--- src/rtl/mux_stream_nway.sv ---
// N-way stream multiplexer with a one-beat registered output slot.
// Optional round-robin arbitration is compiled in with `define MUX_STREAM_RR_EN.
module mux_stream_nway #(
  parameter  int WIDTH    = 32,
  parameter  int CHANNELS = 4,
  localparam int SEL_W    = (CHANNELS > 2) ? $clog2(CHANNELS) : 1
) (
  input  logic                      clk,
  input  logic                      rst_n,
  input  logic                      mode,
  input  logic [SEL_W-1:0]          control,
  input  logic [CHANNELS*WIDTH-1:0] in_data,
  input  logic [CHANNELS-1:0]       in_valid,
  output logic [CHANNELS-1:0]       in_ready,
  output logic [WIDTH-1:0]          out_data,
  output logic                      out_valid,
  input  logic                      out_ready,
  output logic [SEL_W-1:0]          out_chan
);

  logic             slot_free;
  logic             accept;
  logic             grant_vld;
  logic [SEL_W-1:0] grant_idx;
  logic [WIDTH-1:0] grant_data;
  logic             sel_vld;
  logic [SEL_W-1:0] sel_idx;

  logic             vld_p1;
  logic [WIDTH-1:0] data_p1;
  logic [SEL_W-1:0] chan_p1;

  // Select mode: an out-of-range control index matches no channel, so no grant.
  always_comb begin
    sel_vld = 1'b0;
    sel_idx = '0;
    for (int i = 0; i < CHANNELS; i++) begin
      if (control == SEL_W'(i) && in_valid[i]) begin
        sel_vld = 1'b1;
        sel_idx = SEL_W'(i);
      end
    end
  end

`ifdef MUX_STREAM_RR_EN
  logic [SEL_W-1:0] rr_ptr;
  logic             rr_vld;
  logic [SEL_W-1:0] rr_idx;

  // Walk offsets from farthest to nearest so the channel closest after rr_ptr wins.
  always_comb begin
    rr_vld = 1'b0;
    rr_idx = '0;
    for (int k = CHANNELS; k >= 1; k--) begin
      if (in_valid[(int'(rr_ptr) + k) % CHANNELS]) begin
        rr_vld = 1'b1;
        rr_idx = SEL_W'((int'(rr_ptr) + k) % CHANNELS);
      end
    end
  end

  assign grant_vld = mode ? rr_vld : sel_vld;
  assign grant_idx = mode ? rr_idx : sel_idx;

  always_ff @(posedge clk or negedge rst_n) begin
    if (!rst_n) begin
      rr_ptr <= SEL_W'(CHANNELS - 1);
    end else if (accept) begin
      rr_ptr <= grant_idx;
    end
  end
`else
  logic unused_mode;

  assign unused_mode = mode;
  assign grant_vld   = sel_vld;
  assign grant_idx   = sel_idx;
`endif

  always_comb begin
    grant_data = '0;
    for (int i = 0; i < CHANNELS; i++) begin
      if (grant_idx == SEL_W'(i)) begin
        grant_data = in_data[i*WIDTH +: WIDTH];
      end
    end
  end

  // The slot can take a beat when empty or when its beat leaves this cycle.
  assign slot_free = !vld_p1 || out_ready;
  assign accept    = rst_n && grant_vld && slot_free;

  always_comb begin
    in_ready = '0;
    for (int i = 0; i < CHANNELS; i++) begin
      in_ready[i] = accept && (grant_idx == SEL_W'(i));
    end
  end

  // Stage p1: output register slot
  always_ff @(posedge clk or negedge rst_n) begin
    if (!rst_n) begin
      vld_p1  <= 1'b0;
      data_p1 <= '0;
      chan_p1 <= '0;
    end else if (accept) begin
      vld_p1  <= 1'b1;
      data_p1 <= grant_data;
      chan_p1 <= grant_idx;
    end else if (out_ready) begin
      vld_p1  <= 1'b0;
    end
  end

  assign out_valid = vld_p1;
  assign out_data  = data_p1;
  assign out_chan  = chan_p1;

endmodule

--- config.mk ---
export PLATFORM = ihp-sg13g2
export DESIGN_NAME = mux_stream_nway
export DESIGN_NICKNAME = d
export VERILOG_FILES = /design/src/rtl/mux_stream_nway.sv
export SDC_FILE = /design/constraint.sdc
export NUM_CORES = 1
export LEC_CHECK = 0
export BUFFER_PORTS_ARGS = -buffer_cell sg13g2_buf_4
export CORE_UTILIZATION = 35
export CTS_CLUSTER_DIAMETER = 30
export DETAILED_ROUTE_END_ITERATION = 10
export GPL_TIMING_DRIVEN = 0
export PLACE_DENSITY = 0.71
export SYNTH_ARGS = -nofsm -noshare
export SYNTH_HDL_FRONTEND = slang
export SYNTH_SLANG_ARGS = --single-unit
--- constraint.sdc ---
create_clock -name clk -period 1 [get_ports clk]
set_clock_uncertainty 0.05 [all_clocks]
set_input_delay 0.1 -clock clk [delete_from_list [all_inputs] [get_ports clk]]
set_output_delay 0.1 -clock clk [all_outputs]
set_load 0.03 [all_outputs]
==> results of run 1 <==
## worst paths after layout
check	to	slack, ps	start	cells after the start
worst max-delay path	out_data[17]	-240	rst_n	12
worst min-delay path	out_data[1]	60	in_data[1]	3
worst max register to register	out_data[17]	-240	out_valid	10
worst min register to register	out_data[26]	230	out_data[26]	2
max in group asynchronous	out_data[25]	250	rst_n	4
min in group asynchronous	out_data[2]	310	rst_n	3
## stage by stage
stage	total power [W]	setup slack, ps	std cells
2_1_floorplan	0.003118	-26.16	279
3_3_place_gp	0.003940	-131.3	452
3_5_place_dp	0.004009	-706.1	487
4_1_cts	0.004895	-220.4	517
5_1_grt	0.005135	-311.9	519
6_report	0.004899	-237.6	519
## cell usage after synthesis
cell type,instances,area [um^2]
o21ai_1,64,580.6
nand2_1,36,261.3
dfrbpq_1,35,1715
nand4_1,33,359.3
a221oi_1,32,464.5
inv_1,32,174.2
buf_1,10,72.58
buf_8,10,235.9
buf_4,7,101.6
buf_2,3,27.22
nor2_1,3,21.77
buf_16,2,90.72
nand3_1,2,18.14
a21o_1,1,12.70
a21oi_1,1,9.072
a22oi_1,1,10.85
and2_1,1,9.072
mux2_1,1,18.14
mux4_1,1,38.10
nand2b_1,1,9.072
nand3b_1,1,12.70
nor2b_1,1,9.072
nor2b_2,1,12.70
## layer usage
metal   vias to the layer above  GRT usage, %  wire length, um
Metal1                     1537             -                -
Metal2                     1452         29.47             8997
Metal3                      108         14.93             6542
Metal4                        2        0.3270             1021
Metal5                        -             0                2
## area by class of cell
class	count	share of cell area [%]
sequential	35	21.85
clock inverter	5	0.3464
clock buffer	9	1.663
timing repair buffer	226	42.10
buffer	32	8.129
multi-input combinational	180	23.70
inverter	32	2.217
## tightest hold or removal path, cell delays in order
cell and delay, ps:
buf_4 60, a221oi_1 100, o21ai_1 60
## registers in the layout, indices dropped and copies added (netlist names)
name / count
out_data: 32
out_chan: 2
out_valid: 1
## power by group through the flow
stage	clock [W]	sequential, W	combinational (W)
final	0.000716	0.00242	0.00176
after global placement	0	0.00243	0.00151
after floorplan	0	0.00271	0.000406
after detailed placement	0	0.00244	0.00157
after CTS	0.000736	0.00242	0.00174
after global routing	0.000803	0.00244	0.00189
## logic make-up (layout without fill, tap and decap cells)
family                 after synthesis  in the layout  synth area share [%]
AO/OA/AOI/OAI                       99             99                 25.28
buffers and inverters               64            304                 16.47
flip-flops                          35             35                 40.21
multiplexers                         2              2                 1.319
AND/OR/NAND/NOR                     79             79                 16.72
## timing repair
item,in CTS,in global routing
pin swaps,10,4
setup endpoints to repair,39,39
setup buffers,23,2
resized for setup,66,6
==> results.sh, run 1 <==
export IMPL_status="finished with violations"
export IMPL_violations="negative setup slack"
export IMPL_syn_to_final_growth_pct=84.26
export IMPL_syn_nets=417
export IMPL_tapCellCount=0
export IMPL_finalCritPeriodShare_pct=123.8
export IMPL_netlist_instances=279
export IMPL_leakagePower_nw=324.8
export IMPL_vias_per_cell=5.971
export IMPL_crit_type="primary input to flop"
export IMPL_antenna_cells=0
export IMPL_place_hpwl_um=13560
export IMPL_cts_buffers_inserted=9
export IMPL_start_util_pct=36.65
export IMPL_tns_ps=-7779
export IMPL_required_ps=1040
export IMPL_vias=3099
export IMPL_cts_tree="built"
export IMPL_finalSetupViolCount=38
export IMPL_ant_nets=0
export IMPL_stdcell_area_um2=7856
export IMPL_hold_worst_slack_ps=62.48
export IMPL_die_h_um=145.4
export IMPL_cp_slowest_cell="buf_4"
export IMPL_avgSynthCellArea_um2=15.28
export IMPL_worst_path_most_repeated_cell="buf_16"
export IMPL_finalWorstSetupSlack_ps=-237.6
export IMPL_clkPwrFrac_pct=14.6
export IMPL_layout_nets=654
export IMPL_grt_pass1_vias=3101
export IMPL_final_common_cell="buf_4"
export IMPL_drv_fanout=0
export IMPL_max_cap_violations=0
export IMPL_gp_congestion=0.5825
export IMPL_io_pin_count=177
export IMPL_worst_path_max_fanout=8
export IMPL_rsz0062_at_grt="yes"
export IMPL_postCtsHoldBufs=0
export IMPL_hp_class="primary input to flop"
export IMPL_intPower_w=0.003606
export IMPL_cp_end_kind="flop"
export IMPL_comb_power_share_pct=36.0
export IMPL_max_slew_margin_pct=90.70
export IMPL_die_area_um2=21130
export IMPL_arrival_ps=1280
export IMPL_grt_pass1_wl_um=24380
export IMPL_max_freq_mhz=808.0
export IMPL_layout_common_cells="188 x buf_4, 64 x o21ai_1, 40 x buf_1"
export IMPL_port_buffers=173
export IMPL_first_iter_violations=324
export IMPL_cp_slowest_stage_delay_ps=170
export IMPL_swShare_pct=26.39
export IMPL_crit_family="buffers and inverters"
export IMPL_cts_root_buf="buf_4"
export IMPL_clkTransAtPathRegs_ps=50
export IMPL_drive_gt1_share_pct=44.89
export IMPL_cts_buffer_depth=2
export IMPL_p_sw_w=0.001293
export IMPL_synth_area_um2=4264
export IMPL_grt_max_degree=9
export IMPL_yosysWarnings=1
export IMPL_die_width_um=145.4
export IMPL_placed_cell_area_um2=7029
export IMPL_multi_input_area_um2=1862
export IMPL_peakVddDrop_v=0.01882
export IMPL_startpoint_type="primary input"
export IMPL_min_period_ps=1238
export IMPL_grt_overflow_total=0
export IMPL_drv_slew=0
export IMPL_track_usage_pct=10.71
export IMPL_final_seq_area_um2=1716
export IMPL_crit_buf_inv=10
export IMPL_cts_sinks=35
export IMPL_nFillCells=557
export IMPL_antenna_found_initial=0
export IMPL_worstMarginPinSlew_ps=233.2
export IMPL_yosysSeqAreaShare_pct=40.21
export IMPL_power_share_sequential_pct=49.4
export IMPL_drc=0
export IMPL_ys_types=23
export IMPL_ys_seq_elements=35
export IMPL_clock_latency_ps=220
export IMPL_wl_um=16570
export IMPL_htreeDepth=3
export IMPL_row_count=28
export IMPL_wl_per_cell_um=31.92
export IMPL_crit_chain="buf_4 > buf_1 > buf_4 > nand3_1 > buf_8 > buf_16 > buf_1 > buf_16 > buf_16 > buf_16 > buf_16 > o21ai_1"
export IMPL_powerDensity_nw_per_um2=623.6
export IMPL_final_hold_violation_count=0
export IMPL_drtPass1Iterations=4
export IMPL_final_util_pct=67.53
export IMPL_core_area_um2=11630
No activity file was read; power rests on OpenSTA's default activity.
==> inputs of run 2 (changes only) <==
Settings changed: CAP_MARGIN set to 20, SETUP_SLACK_MARGIN set to 0.02, SLEW_MARGIN set to 25.
==> results.sh, run 2 (synthesis gave the netlist of run 1 again) <==
export IMPL_max_slew_margin_pct=90.70
export IMPL_die_width_um=145.4
export IMPL_placed_cells=487
export IMPL_vias_per_cell=5.971
export IMPL_ant_nets=0
export IMPL_final_common_cell="buf_4"
export IMPL_cts_root_buf="buf_4"
export IMPL_multi_input_area_um2=1862
export IMPL_drv_fanout=0
export IMPL_largest_reg_flops=32
export IMPL_cts_tree="built"
export IMPL_finalWorstSetupSlack_ps=-237.6
export IMPL_antenna_cells=0
export IMPL_io_pin_count=177
export IMPL_grt_pass1_vias=3101
export IMPL_wl_um=16570
export IMPL_timing_rr_start="out_valid"
export IMPL_drc=0
export IMPL_finalCritPeriodShare_pct=123.8
export IMPL_violations="negative setup slack"
export IMPL_postCtsHoldBufs=0
export IMPL_powerDensity_nw_per_um2=623.6
export IMPL_dr_wl_metal4_um=1021
export IMPL_start_util_pct=36.65
export IMPL_first_iter_violations=324
export IMPL_layout_common_cells="188 x buf_4, 64 x o21ai_1, 40 x buf_1"
export IMPL_peakVddDrop_v=0.01882
export IMPL_wl_metal3_um=6542
export IMPL_place_hpwl_um=13560
export IMPL_syn_to_final_growth_pct=84.26
export IMPL_hp_class="primary input to flop"
export IMPL_drtPass1Iterations=4
export IMPL_worst_path_max_fanout=8
export IMPL_final_seq_area_um2=1716
export IMPL_core_area_um2=11630
export IMPL_holdCritStartpoint="in_data[1]"
export IMPL_hold_worst_slack_ps=62.48
export IMPL_clkTransAtPathRegs_ps=50
export IMPL_cp_end_kind="flop"
export IMPL_gp_congestion=0.5825
export IMPL_grt_pass1_wl_um=24380
export IMPL_drive_gt1_share_pct=44.89
export IMPL_grt_max_degree=9
export IMPL_top_layer_used="Metal5"
export IMPL_stdcell_count=519
export IMPL_die_area_um2=21130
export IMPL_tapCellCount=0
export IMPL_layout_nets=654
export IMPL_rsz0062_at_grt="yes"
export IMPL_cts_sinks=35
export IMPL_nFillCells=557
export IMPL_antenna_found_initial=0
export IMPL_rr_worst_depth=10
export IMPL_cts_buffer_depth=2
export IMPL_cts_buffers_inserted=9
export IMPL_max_cap_violations=0
export IMPL_startpoint_type="primary input"
export IMPL_worstMarginPinSlew_ps=233.2
export IMPL_reg2reg_to="out_data[17]"
export IMPL_arrival_ps=1280
export IMPL_crit_type="primary input to flop"
export IMPL_track_usage_pct=10.71
export IMPL_required_ps=1040
export IMPL_grt_overflow_total=0
export IMPL_wl_per_cell_um=31.92
export IMPL_max_freq_mhz=808.0
export IMPL_die_h_um=145.4
export IMPL_final_hold_violation_count=0
export IMPL_min_period_ps=1238
export IMPL_row_count=28
export IMPL_finalSetupViolCount=38
export IMPL_leakagePower_nw=324.8
export IMPL_vias=3099
export IMPL_htreeDepth=3
export IMPL_hold_depth=3
export IMPL_drv_slew=0
export IMPL_pre_cts_ws_ps=-706.1
export IMPL_port_buffers=173
export IMPL_wl_metal2_um=8997
export IMPL_reg2reg_slack_ps=-240
export IMPL_status="finished with violations"
export IMPL_hold_end="out_data[1]"
export IMPL_clock_latency_ps=220
## run 2: what timing repair did
item | CTS | global route
endpoints found under the setup margin | 39 | 39
setup buffers | 23 | 2
pin swaps | 10 | 4
gates resized for setup | 66 | 6
## run 2: final cells by class
class,count,area share (%)
repair buffers,226,42.10
multi-input cells,180,23.70
flip-flops and latches,35,21.85
plain buffers,32,8.129
inverters,32,2.217
clock buffers,9,1.663
clock inverters,5,0.3464
## run 2: routing by layer
layer   vias up  GRT usage [%]
Metal1     1537              -
Metal2     1452          29.47
Metal3      108          14.93
Metal4        2         0.3270
Metal5        -              0
## run 2: stage by stage
step           utilization [%]  setup TNS [ps]  instance area (um^2)  total power (W)
2_1_floorplan                -          -101.0                  4264         0.003118
3_3_place_gp             58.23           -2600                  6775         0.003940
3_5_place_dp             60.42          -24610                  7029         0.004009
4_1_cts                  66.70           -5690                  7760         0.004895
5_1_grt                  67.53          -10100                  7856         0.005135
6_report                 67.53           -7779                  7856         0.004899
## run 2: how the worst max path moves through the flow
stage	depth (start not counted)	startpoint	end	slack, ps
floorplan	6	control[1]	in_ready[1]	-30
global placement	6	rst_n	in_ready[1]	-130
detailed placement	10	control[1]	in_ready[3]	-710
CTS	8	out_valid	in_ready[3]	-220
global route	10	out_valid	out_data[17]	-310
finish	12	rst_n	out_data[17]	-240
## run 2: power breakdown
part           switching (W)  internal, W  total (W)
clock network       0.000371     0.000345   0.000716
logic               0.000811     0.000953    0.00176
registers           0.000111      0.00231    0.00242
total                0.00129      0.00361    0.00490
## run 2: critical path: stages
cell and delay (ps):
buf_4 60, buf_1 140, buf_4 170, nand3_1 110, buf_8 110, buf_16 70, buf_1 100, buf_16 90
buf_16 80, buf_16 70, buf_16 70, o21ai_1 100
==> inputs of run 3 (changes only) <==
Settings changed: CORE_ASPECT_RATIO set to 0.6.
==> results.sh, run 3 (synthesis gave the netlist of run 1 again) <==
export IMPL_hp_class="primary input to asynchronous set/reset pin"
export IMPL_final_hold_violation_count=0
export IMPL_tapCellCount=0
export IMPL_tns_ps=-3857
export IMPL_stdcell_count=520
export IMPL_io_pin_count=177
export IMPL_crit_type="primary input to output port"
export IMPL_violations="negative setup slack"
export IMPL_intPower_w=0.003990
export IMPL_power_share_sequential_pct=45.5
export IMPL_core_area_um2=11820
export IMPL_die_width_um=177.5
export IMPL_crit_buf_inv=8
export IMPL_ant_nets=0
export IMPL_finalWorstSetupSlack_ps=-182.6
export IMPL_swShare_pct=25.32
export IMPL_vias=3017
export IMPL_clock_latency_ps=170
export IMPL_worst_path_most_repeated_cell="buf_16"
export IMPL_worst_path_max_fanout=8
export IMPL_final_common_cell="buf_4"
export IMPL_cts_buffer_depth=2
export IMPL_clkPwrFrac_pct=20.3
export IMPL_drc=0
export IMPL_max_freq_mhz=845.6
export IMPL_drv_slew=0
export IMPL_drive_gt1_share_pct=45.58
export IMPL_rsz0062_at_grt="yes"
export IMPL_clkTransAtPathRegs_ps=30
export IMPL_startpoint_type="primary input"
export IMPL_drv_fanout=0
export IMPL_postCtsHoldBufs=0
export IMPL_p_sw_w=0.001353
export IMPL_max_cap_violations=0
export IMPL_grt_pass1_wl_um=24560
export IMPL_track_usage_pct=10.46
export IMPL_peakVddDrop_v=0.01169
export IMPL_layout_nets=655
export IMPL_comb_power_share_pct=34.2
export IMPL_start_util_pct=36.09
export IMPL_placed_cells=486
export IMPL_gp_congestion=0.6052
export IMPL_place_hpwl_um=13580
export IMPL_grt_pass1_vias=3372
export IMPL_die_area_um2=21390
export IMPL_largest_reg_flops=32
export IMPL_final_util_pct=68.90
export IMPL_pre_cts_ws_ps=-747.8
export IMPL_finalSetupViolCount=38
export IMPL_cts_root_buf="buf_8"
export IMPL_htreeDepth=3
export IMPL_powerDensity_nw_per_um2=656.3
export IMPL_antenna_found_initial=0
export IMPL_antenna_cells=0
export IMPL_wl_um=16480
export IMPL_cp_slowest_cell="mux4_1"
export IMPL_row_count=22
export IMPL_grt_overflow_total=0
export IMPL_max_slew_margin_pct=89.74
export IMPL_wl_per_cell_um=31.69
export IMPL_min_period_ps=1183
export IMPL_finalCritPeriodShare_pct=118.3
export IMPL_cts_sinks=35
export IMPL_port_buffers=173
export IMPL_crit_family="buffers and inverters"
export IMPL_hold_worst_slack_ps=96.08
export IMPL_leakagePower_nw=328.3
export IMPL_status="finished with violations"
export IMPL_arrival_ps=1030
export IMPL_crit_chain="buf_4 > buf_8 > buf_16 > mux4_1 > nand3_1 > buf_8 > buf_16 > buf_16 > buf_16 > nor2_2 > buf_8"
export IMPL_required_ps=850
export IMPL_layout_common_cells="175 x buf_4, 64 x o21ai_1, 37 x inv_1"
export IMPL_grt_max_degree=9
export IMPL_syn_to_final_growth_pct=90.94
export IMPL_drtPass1Iterations=4
export IMPL_die_h_um=120.5
export IMPL_vias_per_cell=5.802
export IMPL_cp_slowest_stage_delay_ps=110
export IMPL_first_iter_violations=160
export IMPL_cp_end_kind="output port"
export IMPL_cts_buffers_inserted=9
export IMPL_worstMarginPinSlew_ps=257.3
export IMPL_cts_tree="built"
-- run 3: timing repair --
item	CTS	global route
endpoints found under the setup margin	39	39
gates resized for setup	82	8
endpoints found under the hold margin	0	0
pin swaps	18	8
setup buffers	30	1
-- run 3: per-layer routing --
layer | global-route usage [%] | wire, um | vias to the layer above
Metal1 | - | - | 1537
Metal2 | 21.67 | 7215 | 1418
Metal3 | 20.18 | 8995 | 62
Metal4 | 0 | 267 | 0
Metal5 | 0 | 0 | -
-- run 3: power groups by stage --
stage	registers [W]	clock network [W]	logic, W
6_report	0.00243	0.00109	0.00183
5_1_grt	0.00246	0.00117	0.00194
3_3_place_gp	0.00243	0	0.00152
3_5_place_dp	0.00244	0	0.00157
4_1_cts	0.00243	0.00110	0.00181
2_1_floorplan	0.00271	0	0.000406
-- run 3: path summary, 6_finish.rpt --
check	start	end	slack [ps]	depth (start not counted)
max in group asynchronous	rst_n	out_data[19]	300	3
min reg2reg	out_data[5]	out_data[5]	230	2
min	rst_n	out_data[30]	100	1
min in group clk	in_data[5]	out_data[5]	120	3
max	control[0]	in_ready[1]	-180	11
max reg2reg	out_valid	out_chan[1]	-140	9
-- run 3: per-stage QoR --
| stage | total power (W) | instance area [um^2] |
|---|---|---|
| after floorplan | 0.003118 | 4264 |
| after global placement | 0.003952 | 6775 |
| after detailed placement | 0.004008 | 7022 |
| after CTS | 0.005344 | 8096 |
| after global routing | 0.005559 | 8141 |
| final | 0.005343 | 8141 |
-- run 3: layout make-up --
| class | count | area, um^2 |
|---|---|---|
| plain buffers | 30 | 627.8 |
| clock buffers | 9 | 212.3 |
| clock inverters | 5 | 27.22 |
| fillers | 555 | 3674 |
| inverters | 32 | 174.2 |
| multi-input cells | 180 | 1862 |
| flip-flops and latches | 35 | 1715 |
| repair buffers | 229 | 3524 |
